### src/rtl/pwm_fade_sequencer_if.sv
// Control, limit and duty bundle between the envelope
// controller and the PWM fade sequencer.
interface pwm_fade_sequencer_if #(
  parameter int DUTY_W = 16,
  parameter int CNT_W  = 8
);
  logic              enable;
  logic              period_start;
  logic [DUTY_W-1:0] duty_min;
  logic [DUTY_W-1:0] duty_max;
  logic [CNT_W-1:0]  step;
  logic [CNT_W-1:0]  periods_per_tick;
  logic [CNT_W-1:0]  hold_high;
  logic [CNT_W-1:0]  hold_low;
  logic [DUTY_W-1:0] duty;
  logic              direction;
  logic [2:0]        state;
  logic              cycle_done;

  modport master (
    output enable, period_start,
    output duty_min, duty_max, step,
    output periods_per_tick, hold_high, hold_low,
    input  duty, direction, state, cycle_done
  );

  modport slave (
    input  enable, period_start,
    input  duty_min, duty_max, step,
    input  periods_per_tick, hold_high, hold_low,
    output duty, direction, state, cycle_done
  );
endinterface

### src/rtl/pwm_fade_sequencer.sv
// Trapezoidal duty envelope for the PWM core; every
// duty update lands on a PWM period boundary.
module pwm_fade_sequencer #(
  parameter int DUTY_W = 16,
  parameter int CNT_W  = 8
) (
  input  logic             clk,
  input  logic             rst_n,
  pwm_fade_sequencer_if.slave bus
);

  typedef enum logic [2:0] {
    IDLE    = 3'd0,
    RAMP_UP = 3'd1,
    HOLD_HI = 3'd2,
    RAMP_DN = 3'd3,
    HOLD_LO = 3'd4
  } state_t;

  state_t            st, st_n;
  logic [DUTY_W-1:0] duty_q, duty_n;
  logic [DUTY_W-1:0] c_min, c_max;
  logic [CNT_W-1:0]  c_step, c_ppt;
  logic [CNT_W-1:0]  c_hh, c_hl;
  logic [CNT_W-1:0]  pcnt, pcnt_n;
  logic [CNT_W-1:0]  hcnt, hcnt_n;
  logic              done_q, done_n;
  logic              dir_q, ld, tick;
  logic [DUTY_W:0]   up_sum, dn_lim;

  // step and ppt are stored already clamped to >= 1
  assign tick = bus.period_start &&
                (pcnt == c_ppt - CNT_W'(1));

  assign up_sum = {1'b0, duty_q} +
                  (DUTY_W+1)'(c_step);
  assign dn_lim = {1'b0, c_min} +
                  (DUTY_W+1)'(c_step);

  always_comb begin
    st_n   = st;
    duty_n = duty_q;
    pcnt_n = pcnt;
    hcnt_n = hcnt;
    done_n = 1'b0;
    ld     = 1'b0;
    if (st != IDLE && bus.period_start)
      pcnt_n = tick ? '0 : pcnt + CNT_W'(1);
    unique case (st)
      IDLE: begin
        if (bus.enable && bus.period_start) begin
          ld     = 1'b1;
          duty_n = bus.duty_min;
          pcnt_n = '0;
          st_n   = RAMP_UP;
        end
      end
      RAMP_UP: begin
        if (tick) begin
          if (up_sum >= {1'b0, c_max}) begin
            duty_n = c_max;
            hcnt_n = '0;
            st_n   = (c_hh == '0) ? RAMP_DN : HOLD_HI;
          end else begin
            duty_n = up_sum[DUTY_W-1:0];
          end
        end
      end
      HOLD_HI: begin
        if (tick) begin
          if (hcnt == c_hh - CNT_W'(1))
            st_n = RAMP_DN;
          else
            hcnt_n = hcnt + CNT_W'(1);
        end
      end
      RAMP_DN: begin
        if (tick) begin
          if ({1'b0, duty_q} <= dn_lim) begin
            duty_n = c_min;
            done_n = 1'b1;
            ld     = 1'b1;
            hcnt_n = '0;
            // hold_low is being relatched on this edge
            st_n   = (bus.hold_low == '0) ? RAMP_UP
                                          : HOLD_LO;
          end else begin
            duty_n = duty_q - DUTY_W'(c_step);
          end
        end
      end
      HOLD_LO: begin
        if (tick) begin
          if (hcnt == c_hl - CNT_W'(1))
            st_n = RAMP_UP;
          else
            hcnt_n = hcnt + CNT_W'(1);
        end
      end
      default: st_n = IDLE;
    endcase
    if (st != IDLE && !bus.enable && bus.period_start) begin
      st_n   = IDLE;
      duty_n = '0;
      done_n = 1'b0;
      ld     = 1'b0;
    end
  end

  always_ff @(posedge clk or negedge rst_n) begin
    if (!rst_n) begin
      st     <= IDLE;
      duty_q <= '0;
      pcnt   <= '0;
      hcnt   <= '0;
      done_q <= 1'b0;
      dir_q  <= 1'b0;
    end else begin
      st     <= st_n;
      duty_q <= duty_n;
      pcnt   <= pcnt_n;
      hcnt   <= hcnt_n;
      done_q <= done_n;
      dir_q  <= (st_n == RAMP_UP) || (st_n == HOLD_HI);
    end
  end

  always_ff @(posedge clk or negedge rst_n) begin
    if (!rst_n) begin
      c_min  <= '0;
      c_max  <= '0;
      c_step <= '0;
      c_ppt  <= '0;
      c_hh   <= '0;
      c_hl   <= '0;
    end else if (ld) begin
      c_min  <= bus.duty_min;
      c_max  <= bus.duty_max;
      c_step <= (bus.step == '0) ? CNT_W'(1) : bus.step;
      c_ppt  <= (bus.periods_per_tick == '0) ? CNT_W'(1)
                : bus.periods_per_tick;
      c_hh   <= bus.hold_high;
      c_hl   <= bus.hold_low;
    end
  end

  assign bus.duty       = duty_q;
  assign bus.state      = st;
  assign bus.direction  = dir_q;
  assign bus.cycle_done = done_q;

endmodule

### src/flat_wrapper.sv
// flat-port wrapper written by rule: the top's interface ports become plain ports
module pwm_fade_sequencer_flat 
#(
  parameter int DUTY_W = 16,
  parameter int CNT_W  = 8
)
  (clk, rst_n, bus_enable, bus_period_start, bus_duty_min, bus_duty_max, bus_step, bus_periods_per_tick, bus_hold_high, bus_hold_low, bus_duty, bus_direction, bus_state, bus_cycle_done);
  pwm_fade_sequencer_if #(.DUTY_W(DUTY_W), .CNT_W(CNT_W)) bus_i ();
  input  logic clk;
  input  logic rst_n;
  input wire logic [$bits(bus_i.enable)-1:0] bus_enable;
  input wire logic [$bits(bus_i.period_start)-1:0] bus_period_start;
  input wire logic [$bits(bus_i.duty_min)-1:0] bus_duty_min;
  input wire logic [$bits(bus_i.duty_max)-1:0] bus_duty_max;
  input wire logic [$bits(bus_i.step)-1:0] bus_step;
  input wire logic [$bits(bus_i.periods_per_tick)-1:0] bus_periods_per_tick;
  input wire logic [$bits(bus_i.hold_high)-1:0] bus_hold_high;
  input wire logic [$bits(bus_i.hold_low)-1:0] bus_hold_low;
  output wire logic [$bits(bus_i.duty)-1:0] bus_duty;
  output wire logic [$bits(bus_i.direction)-1:0] bus_direction;
  output wire logic [$bits(bus_i.state)-1:0] bus_state;
  output wire logic [$bits(bus_i.cycle_done)-1:0] bus_cycle_done;
  assign bus_i.enable = bus_enable;
  assign bus_i.period_start = bus_period_start;
  assign bus_i.duty_min = bus_duty_min;
  assign bus_i.duty_max = bus_duty_max;
  assign bus_i.step = bus_step;
  assign bus_i.periods_per_tick = bus_periods_per_tick;
  assign bus_i.hold_high = bus_hold_high;
  assign bus_i.hold_low = bus_hold_low;
  assign bus_duty = bus_i.duty;
  assign bus_direction = bus_i.direction;
  assign bus_state = bus_i.state;
  assign bus_cycle_done = bus_i.cycle_done;
  pwm_fade_sequencer #(.DUTY_W(DUTY_W), .CNT_W(CNT_W)) u_core (.clk(clk), .rst_n(rst_n), .bus(bus_i));
endmodule
### config.mk
export PLATFORM = asap7
export DESIGN_NAME = pwm_fade_sequencer_flat
export DESIGN_NICKNAME = d
export VERILOG_FILES = /design/src/rtl/pwm_fade_sequencer_if.sv /design/src/rtl/pwm_fade_sequencer.sv /design/src/flat_wrapper.sv
export SDC_FILE = /design/constraint.sdc
export NUM_CORES = 1
export LEC_CHECK = 0
export BUFFER_PORTS_ARGS = -buffer_cell BUFx2_ASAP7_75t_R
export CAP_MARGIN = 20
export CELL_PAD_IN_SITES_DETAIL_PLACEMENT = 1
export CELL_PAD_IN_SITES_GLOBAL_PLACEMENT = 2
export CORE_MARGIN = 2.5
export CORE_UTILIZATION = 45
export CORNER = TC
export CTS_BUF_LIST = BUFx2_ASAP7_75t_R
export DETAILED_ROUTE_END_ITERATION = 16
export HOLD_SLACK_MARGIN = 3.0
export PLACE_DENSITY = 0.88
export SLEW_MARGIN = 10
export SYNTH_ARGS = -nofsm -noshare
export SYNTH_HDL_FRONTEND = slang
export SYNTH_SLANG_ARGS = --single-unit
### constraint.sdc
# times in ps, capacitances in fF
create_clock -name clk -period 915 [get_ports clk]
set_input_delay 137.25 -clock clk [delete_from_list [all_inputs] [get_ports clk]]
set_output_delay 137.25 -clock clk [all_outputs]
set_load 1 [all_outputs]
==> results of run 1 <==
==> Yosys cell counts (4+ instances only) <==
library cell | instances | area [um^2]
XNOR2x2 | 50 | 8.019
NAND2x1 | 32 | 2.799
OA222x2 | 4 | 0.6998
OR2x2 | 24 | 2.100
BUFx12f | 6 | 1.575
OAI21x1 | 21 | 2.449
BUFx3 | 10 | 0.8748
AOI221x1 | 11 | 2.245
FAx1 | 10 | 2.041
AO21x1 | 84 | 7.348
BUFx2 | 39 | 2.843
DFFASRHQNx1 | 101 | 38.29
AND2x2 | 31 | 2.712
OR3x1 | 26 | 2.274
NAND3x1 | 5 | 0.8019
AO32x1 | 4 | 0.4666
INVx1 | 91 | 3.980
AO31x2 | 5 | 1.166
NOR2x1 | 49 | 4.287
AND5x1 | 5 | 0.5832
AND4x1 | 12 | 1.225
AND2x4 | 30 | 4.374
OR4x1 | 13 | 1.327
AO211x2 | 7 | 1.633
AOI211x1 | 4 | 0.6998
AOI22x1 | 5 | 0.7290
XOR2x2 | 21 | 3.368
OA211x2 | 32 | 3.732
OA22x2 | 7 | 1.021
OA21x2 | 34 | 3.470
AO21x2 | 30 | 3.062
BUFx6f | 7 | 1.021
MAJx2 | 20 | 2.624
AND3x1 | 43 | 3.762
AOI21x1 | 15 | 1.750
XNOR2x1 | 4 | 0.6998
OAI22x1 | 17 | 2.479
==> worst max-delay path, delay by kind of cell, from the launching register on <==
kind	cells	cell delay, ps
simple gates	5	201
compound gates	4	181
fa+ha+maj	3	101
flops	1	99
xor+xnor	2	70
buf+inv	1	56
==> final timing paths <==
path / start / to / slack, ps
setup / recovery: u_core.c_step[0]$_DFFE_PN0P_ / u_core.c_max[7]$_DFFE_PN0P_ / 161
hold / removal: u_core.c_ppt[0]$_DFFE_PN0P_ / u_core.c_ppt[0]$_DFFE_PN0P_ / 62
setup reg to reg: u_core.c_step[0]$_DFFE_PN0P_ / u_core.c_max[7]$_DFFE_PN0P_ / 161
hold reg to reg: u_core.c_ppt[0]$_DFFE_PN0P_ / u_core.c_ppt[0]$_DFFE_PN0P_ / 62
max in group asynchronous: rst_n / u_core.bus.duty[1]$_DFFE_PN0P_ / 686
min in group asynchronous: rst_n / u_core.c_max[11]$_DFFE_PN0P_ / 63
==> per-layer routing <==
layer | track usage, % | wire (um) | vias to the layer above
M1 | - | - | 3398
M2 | 17.60 | 1208 | 5422
M3 | 16.13 | 1575 | 470
M4 | 1.929 | 280 | 80
M5 | 1.881 | 90 | 0
M6 | 0 | 0 | 0
M7 | 0 | 0 | -
==> area by class of cell <==
| type | count | area [um^2] | share of cell area [%] |
|---|---|---|---|
| sequential | 101 | 38.29 | 27.83 |
| inverter | 92 | 4.039 | 2.935 |
| clock inverter | 6 | 0.9040 | 0.6570 |
| timing repair buffer | 92 | 6.838 | 4.970 |
| tie | 101 | 4.418 | 3.211 |
| multi-input combinational | 674 | 78.89 | 57.34 |
| tap | 122 | 3.558 | 2.586 |
| clock buffer | 9 | 0.6561 | 0.4768 |
==> flip-flops by register name, summed over array words and instances (netlist names) <==
register	cells
u_core.hcnt	8
u_core.c_hl	8
u_core.bus.duty	16
u_core.bus.cycle_done	1
u_core.c_hh	8
u_core.c_ppt	8
u_core.pcnt	8
u_core.bus.state	3
u_core.bus.direction	1
u_core.c_min	16
u_core.c_step	8
u_core.c_max	16
==> logic make-up after synthesis <==
logic type                 Yosys count
AOI/OAI and AO/OA                  292
and+or+nand+nor                    277
buffers and inverters              155
DFF                                101
xor gates and xnor gates            75
adders and majority gates           30
other                                1
==> report_power, final <==
part,switching [mW],total [mW],internal [mW],leakage (nW)
sequential,0.110,0.309,0.199,16.8
clock,0.0526,0.0679,0.0153,1.51
combinational,0.416,0.862,0.446,76.6
==> stage by stage <==
stage / cells / instance area, um^2 / power (mW) / hold slack (ps) / util, %
final: 1197 / 137.6 / 1.239 / 62.39 / 49.74
after CTS: 1197 / 137.6 / 1.241 / 63.20 / 49.74
after detailed placement: 1182 / 136.0 / 1.173 / 66.51 / 49.18
after global placement: 1182 / 136.0 / 1.167 / 65.31 / 49.18
after global routing: 1197 / 137.6 / 1.288 / 58.57 / 49.74
after floorplan: 1031 / 132.1 / 1.091 / 61.80 / -
==> flow_summary.toml, run 1 <==
[sta]
tns_ps = 0
hold_violations = 0
worst_slack_ps = 161.0
fin_crit_ps = 754.0
tightest_slew_ps = 229.3
fmax_mhz = 1326
fin_skew_ps = 11.84
maxSlewViolCount = 0
final.period_utilization_pct = 82.40
grt_setup_unrepaired = "no"
setup_viol = 0
slew_headroom_pct = 28.33

[setup_path]
crit_type = "reg2reg"
crit_chain = "OR2x2, FAx1, MAJx2, MAJx2, AOI21x1, OR4x1, XOR2x2, XNOR2x1, AND4x1, AO21x1, NAND2x2, AO33x2, BUFx6f, AND2x4, AO21x2"
cp_max_fo = 92
reg2regPathDepth = 15
crit_path_max_incr_delay_ps = 99
path_common_cell = "MAJx2"
critical_path_required_ps = 987
slowest_stage = "DFFASRHQNx1"
startpoint_type = "register"
critical_path_arrival_ps = 826
end_kind = "register"

[logic_synthesis]
synth-seq-cells = 101
syn_inst = 931
async_reset_ff_share_pct = 100.0
ys_warn_count = 1
syn_avg_cell_area_um2 = 0.1372
synth-compound-area-share_pct = 27.32
synthesis.area_um2 = 127.7
synthAdderAreaFrac_pct = 3.654
synth-xor-area-share_pct = 9.466
yosys.area_share.simple_pct = 21.34
synth_comb_area_leader = "compound AO/OA/AOI/OAI gates"
ys_seq_area_share_pct = 29.98
synth_cell_types = 51
synthFlopType = "DFFASRHQNx1"

[power]
p_leak_nw = 94.87
power_density_mw_per_mm2 = 9005
peakVddDrop_v = 0.002424

[layout]
final_cell_mix = "DFFASRHQNx1, TIEHIx1, BUFx2"
fill_cells = 1860
layout-drive-gt1-share_pct = 38.33
synthToLayoutAreaGrowth_pct = 7.752
diodes = 0
final_nets = 1149

[cts]
cts_made_buffers = 9
cts_hold_buffers = 0
htreeDepth = 3
clock_latency_ps = 79
cts_tree = "done"
cts_sinks = 101
clock_path_buffers = 2
cts_resized = 0
clockRootBuffer = "BUFx2"
cts_setup_buffers = 0
clk_pin_slew_ps = 62

[place]
finalWeightedCongestion = 0.5437
dp_hpwl_mm = 2.343
dp_slack_ps = 193.3
io_buffers = 88

[route]
ant_nets = 0
drt_iter0_markers = 292
via_per_inst = 7.828
wl_per_cell_um = 2.635
drt_wl_total_mm = 3.154
drc = 0
num_vias = 9370
drt_pass1_iterations = 4

[die]
start_util_pct = 46.17
fp-row-count = 61
pin_count = 89
die_h_um = 21.85
die_w_um = 21.85
dieArea_um2 = 477.2
coreArea_um2 = 276.6

[global_routing]
grt_start_max_net_pins = 93
grt_pass1_wl_mm = 4.773
groute.usage.overall_pct = 7.759
grt_pass1_vias = 8571
grt_overflow = 0

[worst_hold_path]
holdPathStages = 1
hold_class = "reg2reg"

[job]
cap_viol_max_count = 0

[run_status]
status = "finished clean"
No activity file was read; power rests on OpenSTA's default activity.
==> run 2, diff against run 1 <==
--- a/config.mk
+++ b/config.mk
@@ -10,12 +10,12 @@
 export CELL_PAD_IN_SITES_DETAIL_PLACEMENT = 1
 export CELL_PAD_IN_SITES_GLOBAL_PLACEMENT = 2
 export CORE_MARGIN = 2.5
-export CORE_UTILIZATION = 45
+export CORE_UTILIZATION = 38
 export CORNER = TC
 export CTS_BUF_LIST = BUFx2_ASAP7_75t_R
 export DETAILED_ROUTE_END_ITERATION = 16
 export HOLD_SLACK_MARGIN = 3.0
-export PLACE_DENSITY = 0.88
+export PLACE_DENSITY = 0.8
 export SLEW_MARGIN = 10
 export SYNTH_ARGS = -nofsm -noshare
 export SYNTH_HDL_FRONTEND = slang
==> constraint.sdc (replaced) <==
# times in ps, capacitances in fF
create_clock -name clk -period 610 [get_ports clk]
set_input_delay 91.5 -clock clk [delete_from_list [all_inputs] [get_ports clk]]
set_output_delay 91.5 -clock clk [all_outputs]
set_load 1 [all_outputs]
==> run 2 against run 1 <==
- the flow now finishes with violations (negative setup slack)
- setup slack lost 180 ps
- cell count grew 7.1%
- clock-buffer cell count grew 1
- fmax grew 20%
- cell area grew 8.5%
- critical path depth grew 8
- largest cell class unchanged
- highest routed layer unchanged
==> flow_summary.toml, run 2 (synthesis results as in run 1) <==
[route]
wl_per_cell_um = 2.724
ant_nets = 0
drt_wl_total_mm = 3.492
via_per_inst = 7.588
drc = 0
num_vias = 9728
drt_pass1_iterations = 4
drt_iter0_markers = 224

[global_routing]
groute.usage.overall_pct = 7.203
grt_pass1_vias = 8611
grt_start_max_net_pins = 102
grt_pass1_wl_mm = 4.927
grt_overflow = 0

[die]
die_h_um = 23.33
die_w_um = 23.33
fp-row-count = 67
dieArea_um2 = 544.3
start_util_pct = 38.67
coreArea_um2 = 330.2
pin_count = 89

[worst_hold_path]
hold_class = "in2reg"
min_from = "bus_hold_high[3]"
holdPathStages = 2

[cts]
clock_path_buffers = 2
cts_sinks = 101
clock_latency_ps = 80
cts_hold_buffers = 0
cts_made_buffers = 9
htreeDepth = 3
clockRootBuffer = "BUFx2"
cts_tree = "done"
clk_pin_slew_ps = 54

[setup_path]
critical_path_required_ps = 667
crit_type = "reg2reg"
cp_max_fo = 3
worst_r2r_startpoint = "u_core.bus.duty[0]$_DFFE_PN0P_"
end_kind = "register"
critical_path_arrival_ps = 684
startpoint_type = "register"
reg2regPathDepth = 23
critPathLaunch = "u_core.bus.duty[0]$_DFFE_PN0P_"

[run_status]
violations = "negative setup slack"
status = "complete, but fails checks"

[place]
dp_cells = 1231
dp_hpwl_mm = 2.496
io_buffers = 88
finalWeightedCongestion = 0.5456

[layout]
fill_cells = 2142
final_cell_mix = "DFFASRHQNx1, TIEHIx1, BUFx2"
layout-drive-gt1-share_pct = 44.25
multi_input_area_um2 = 80.61
seq_area_um2 = 38.29
final_nets = 1221
diodes = 0
final_cells = 1282
synthToLayoutAreaGrowth_pct = 16.94

[sta]
worst_slack_ps = -16.82
final.period_utilization_pct = 102.8
setup_viol = 48
fmax_mhz = 1595
fin_crit_ps = 626.8
slew_headroom_pct = 44.90
fin_skew_ps = 10.61
hold_violations = 0
grt_setup_unrepaired = "yes"
tightest_slew_ps = 176.3
whs_ps = 21.27
maxSlewViolCount = 0

[power]
power_density_mw_per_mm2 = 13430
peakVddDrop_v = 0.003316
p_leak_nw = 116.0

[job]
cap_viol_max_count = 0
run 2: cell count changes in the layout (fill, tap and decap cells not counted), sizes merged:
| cell | change |
|---|---|
| BUF | +72 |
| CKINVDC | -1 |
| INV | +1 |
| OA222 | +1 |
run 2: what timing repair did:
| action | 4_1_cts | 5_1_grt |
|---|---|---|
| endpoints found under the setup margin | 11 | 79 |
| resized for setup | 4 | 61 |
| setup buffers | 2 | 19 |
| pin swaps | 0 | 31 |
| cloned | 0 | 12 |
run 2: critical path, stage by stage, from the launching register on:
cell and delay (ps):
DFFASRHQNx1 72, INVx1 15, OR2x2 27, FAx1 20, INVx1 20, FAx1 25
INVx1 20, FAx1 24, INVx1 19, FAx1 26, INVx1 19, FAx1 24
INVx1 20, FAx1 32, MAJx2 38, AND3x4 29, AND3x4 30, AND2x4 22
NAND2x2 9, XNOR2x2 28, AND3x1 18, AO21x1 21, OA222x2 31, OAI22x1 15
run 2: final cells by class:
class	instances	area share [%]
sequential	101	25.64
clock inverter	6	0.3124
tap	134	2.617
inverter	92	2.724
tie	101	2.958
multi-input combinational	675	53.98
clock buffer	10	0.4882
timing repair buffer	163	11.28
run 2: path summary, 6_finish.rpt:
kind	endpoint	slack [ps]
worst max-delay path	u_core.bus.duty[14]$_DFFE_PN0P_	-17
worst min-delay path	u_core.c_hh[3]$_DFFE_PN0P_	21
worst max register to register	u_core.bus.duty[14]$_DFFE_PN0P_	-17
worst min register to register	u_core.c_ppt[0]$_DFFE_PN0P_	65
max in group asynchronous	u_core.pcnt[3]$_DFF_PN0_	463
min in group asynchronous	u_core.c_max[10]$_DFFE_PN0P_	32
run 2: where the power goes:
part | internal, mW | switching, mW
registers | 0.298 | 0.140
logic | 0.777 | 0.697
clock network | 0.0208 | 0.0719
total | 1.10 | 0.909
run 2: through the flow:
step | util [%] | setup slack (ps) | total power [mW] | cell area (um^2) | setup TNS [ps]
5_1_grt | 45.23 | -45.25 | 2.088 | 149.3 | -1430
3_3_place_gp | 42.53 | -8.718 | 1.828 | 140.4 | -8.718
2_1_floorplan | - | -13.65 | 1.642 | 132.4 | -15.43
3_5_place_dp | 42.53 | -9.019 | 1.839 | 140.4 | -9.019
6_report | 45.23 | -16.82 | 2.005 | 149.3 | -263.3
4_1_cts | 43.00 | -20.50 | 1.935 | 142.0 | -31.46
run 2: per-layer routing:
layer / vias to the layer above / routed length (um) / track usage (%)
M6: 0 / 0 / 0
M7: - / 0 / 0
M2: 5692 / 1375 / 16.37
M5: 0 / 103 / 1.809
M1: 3545 / - / -
M4: 70 / 275 / 2.108
M3: 421 / 1737 / 14.60
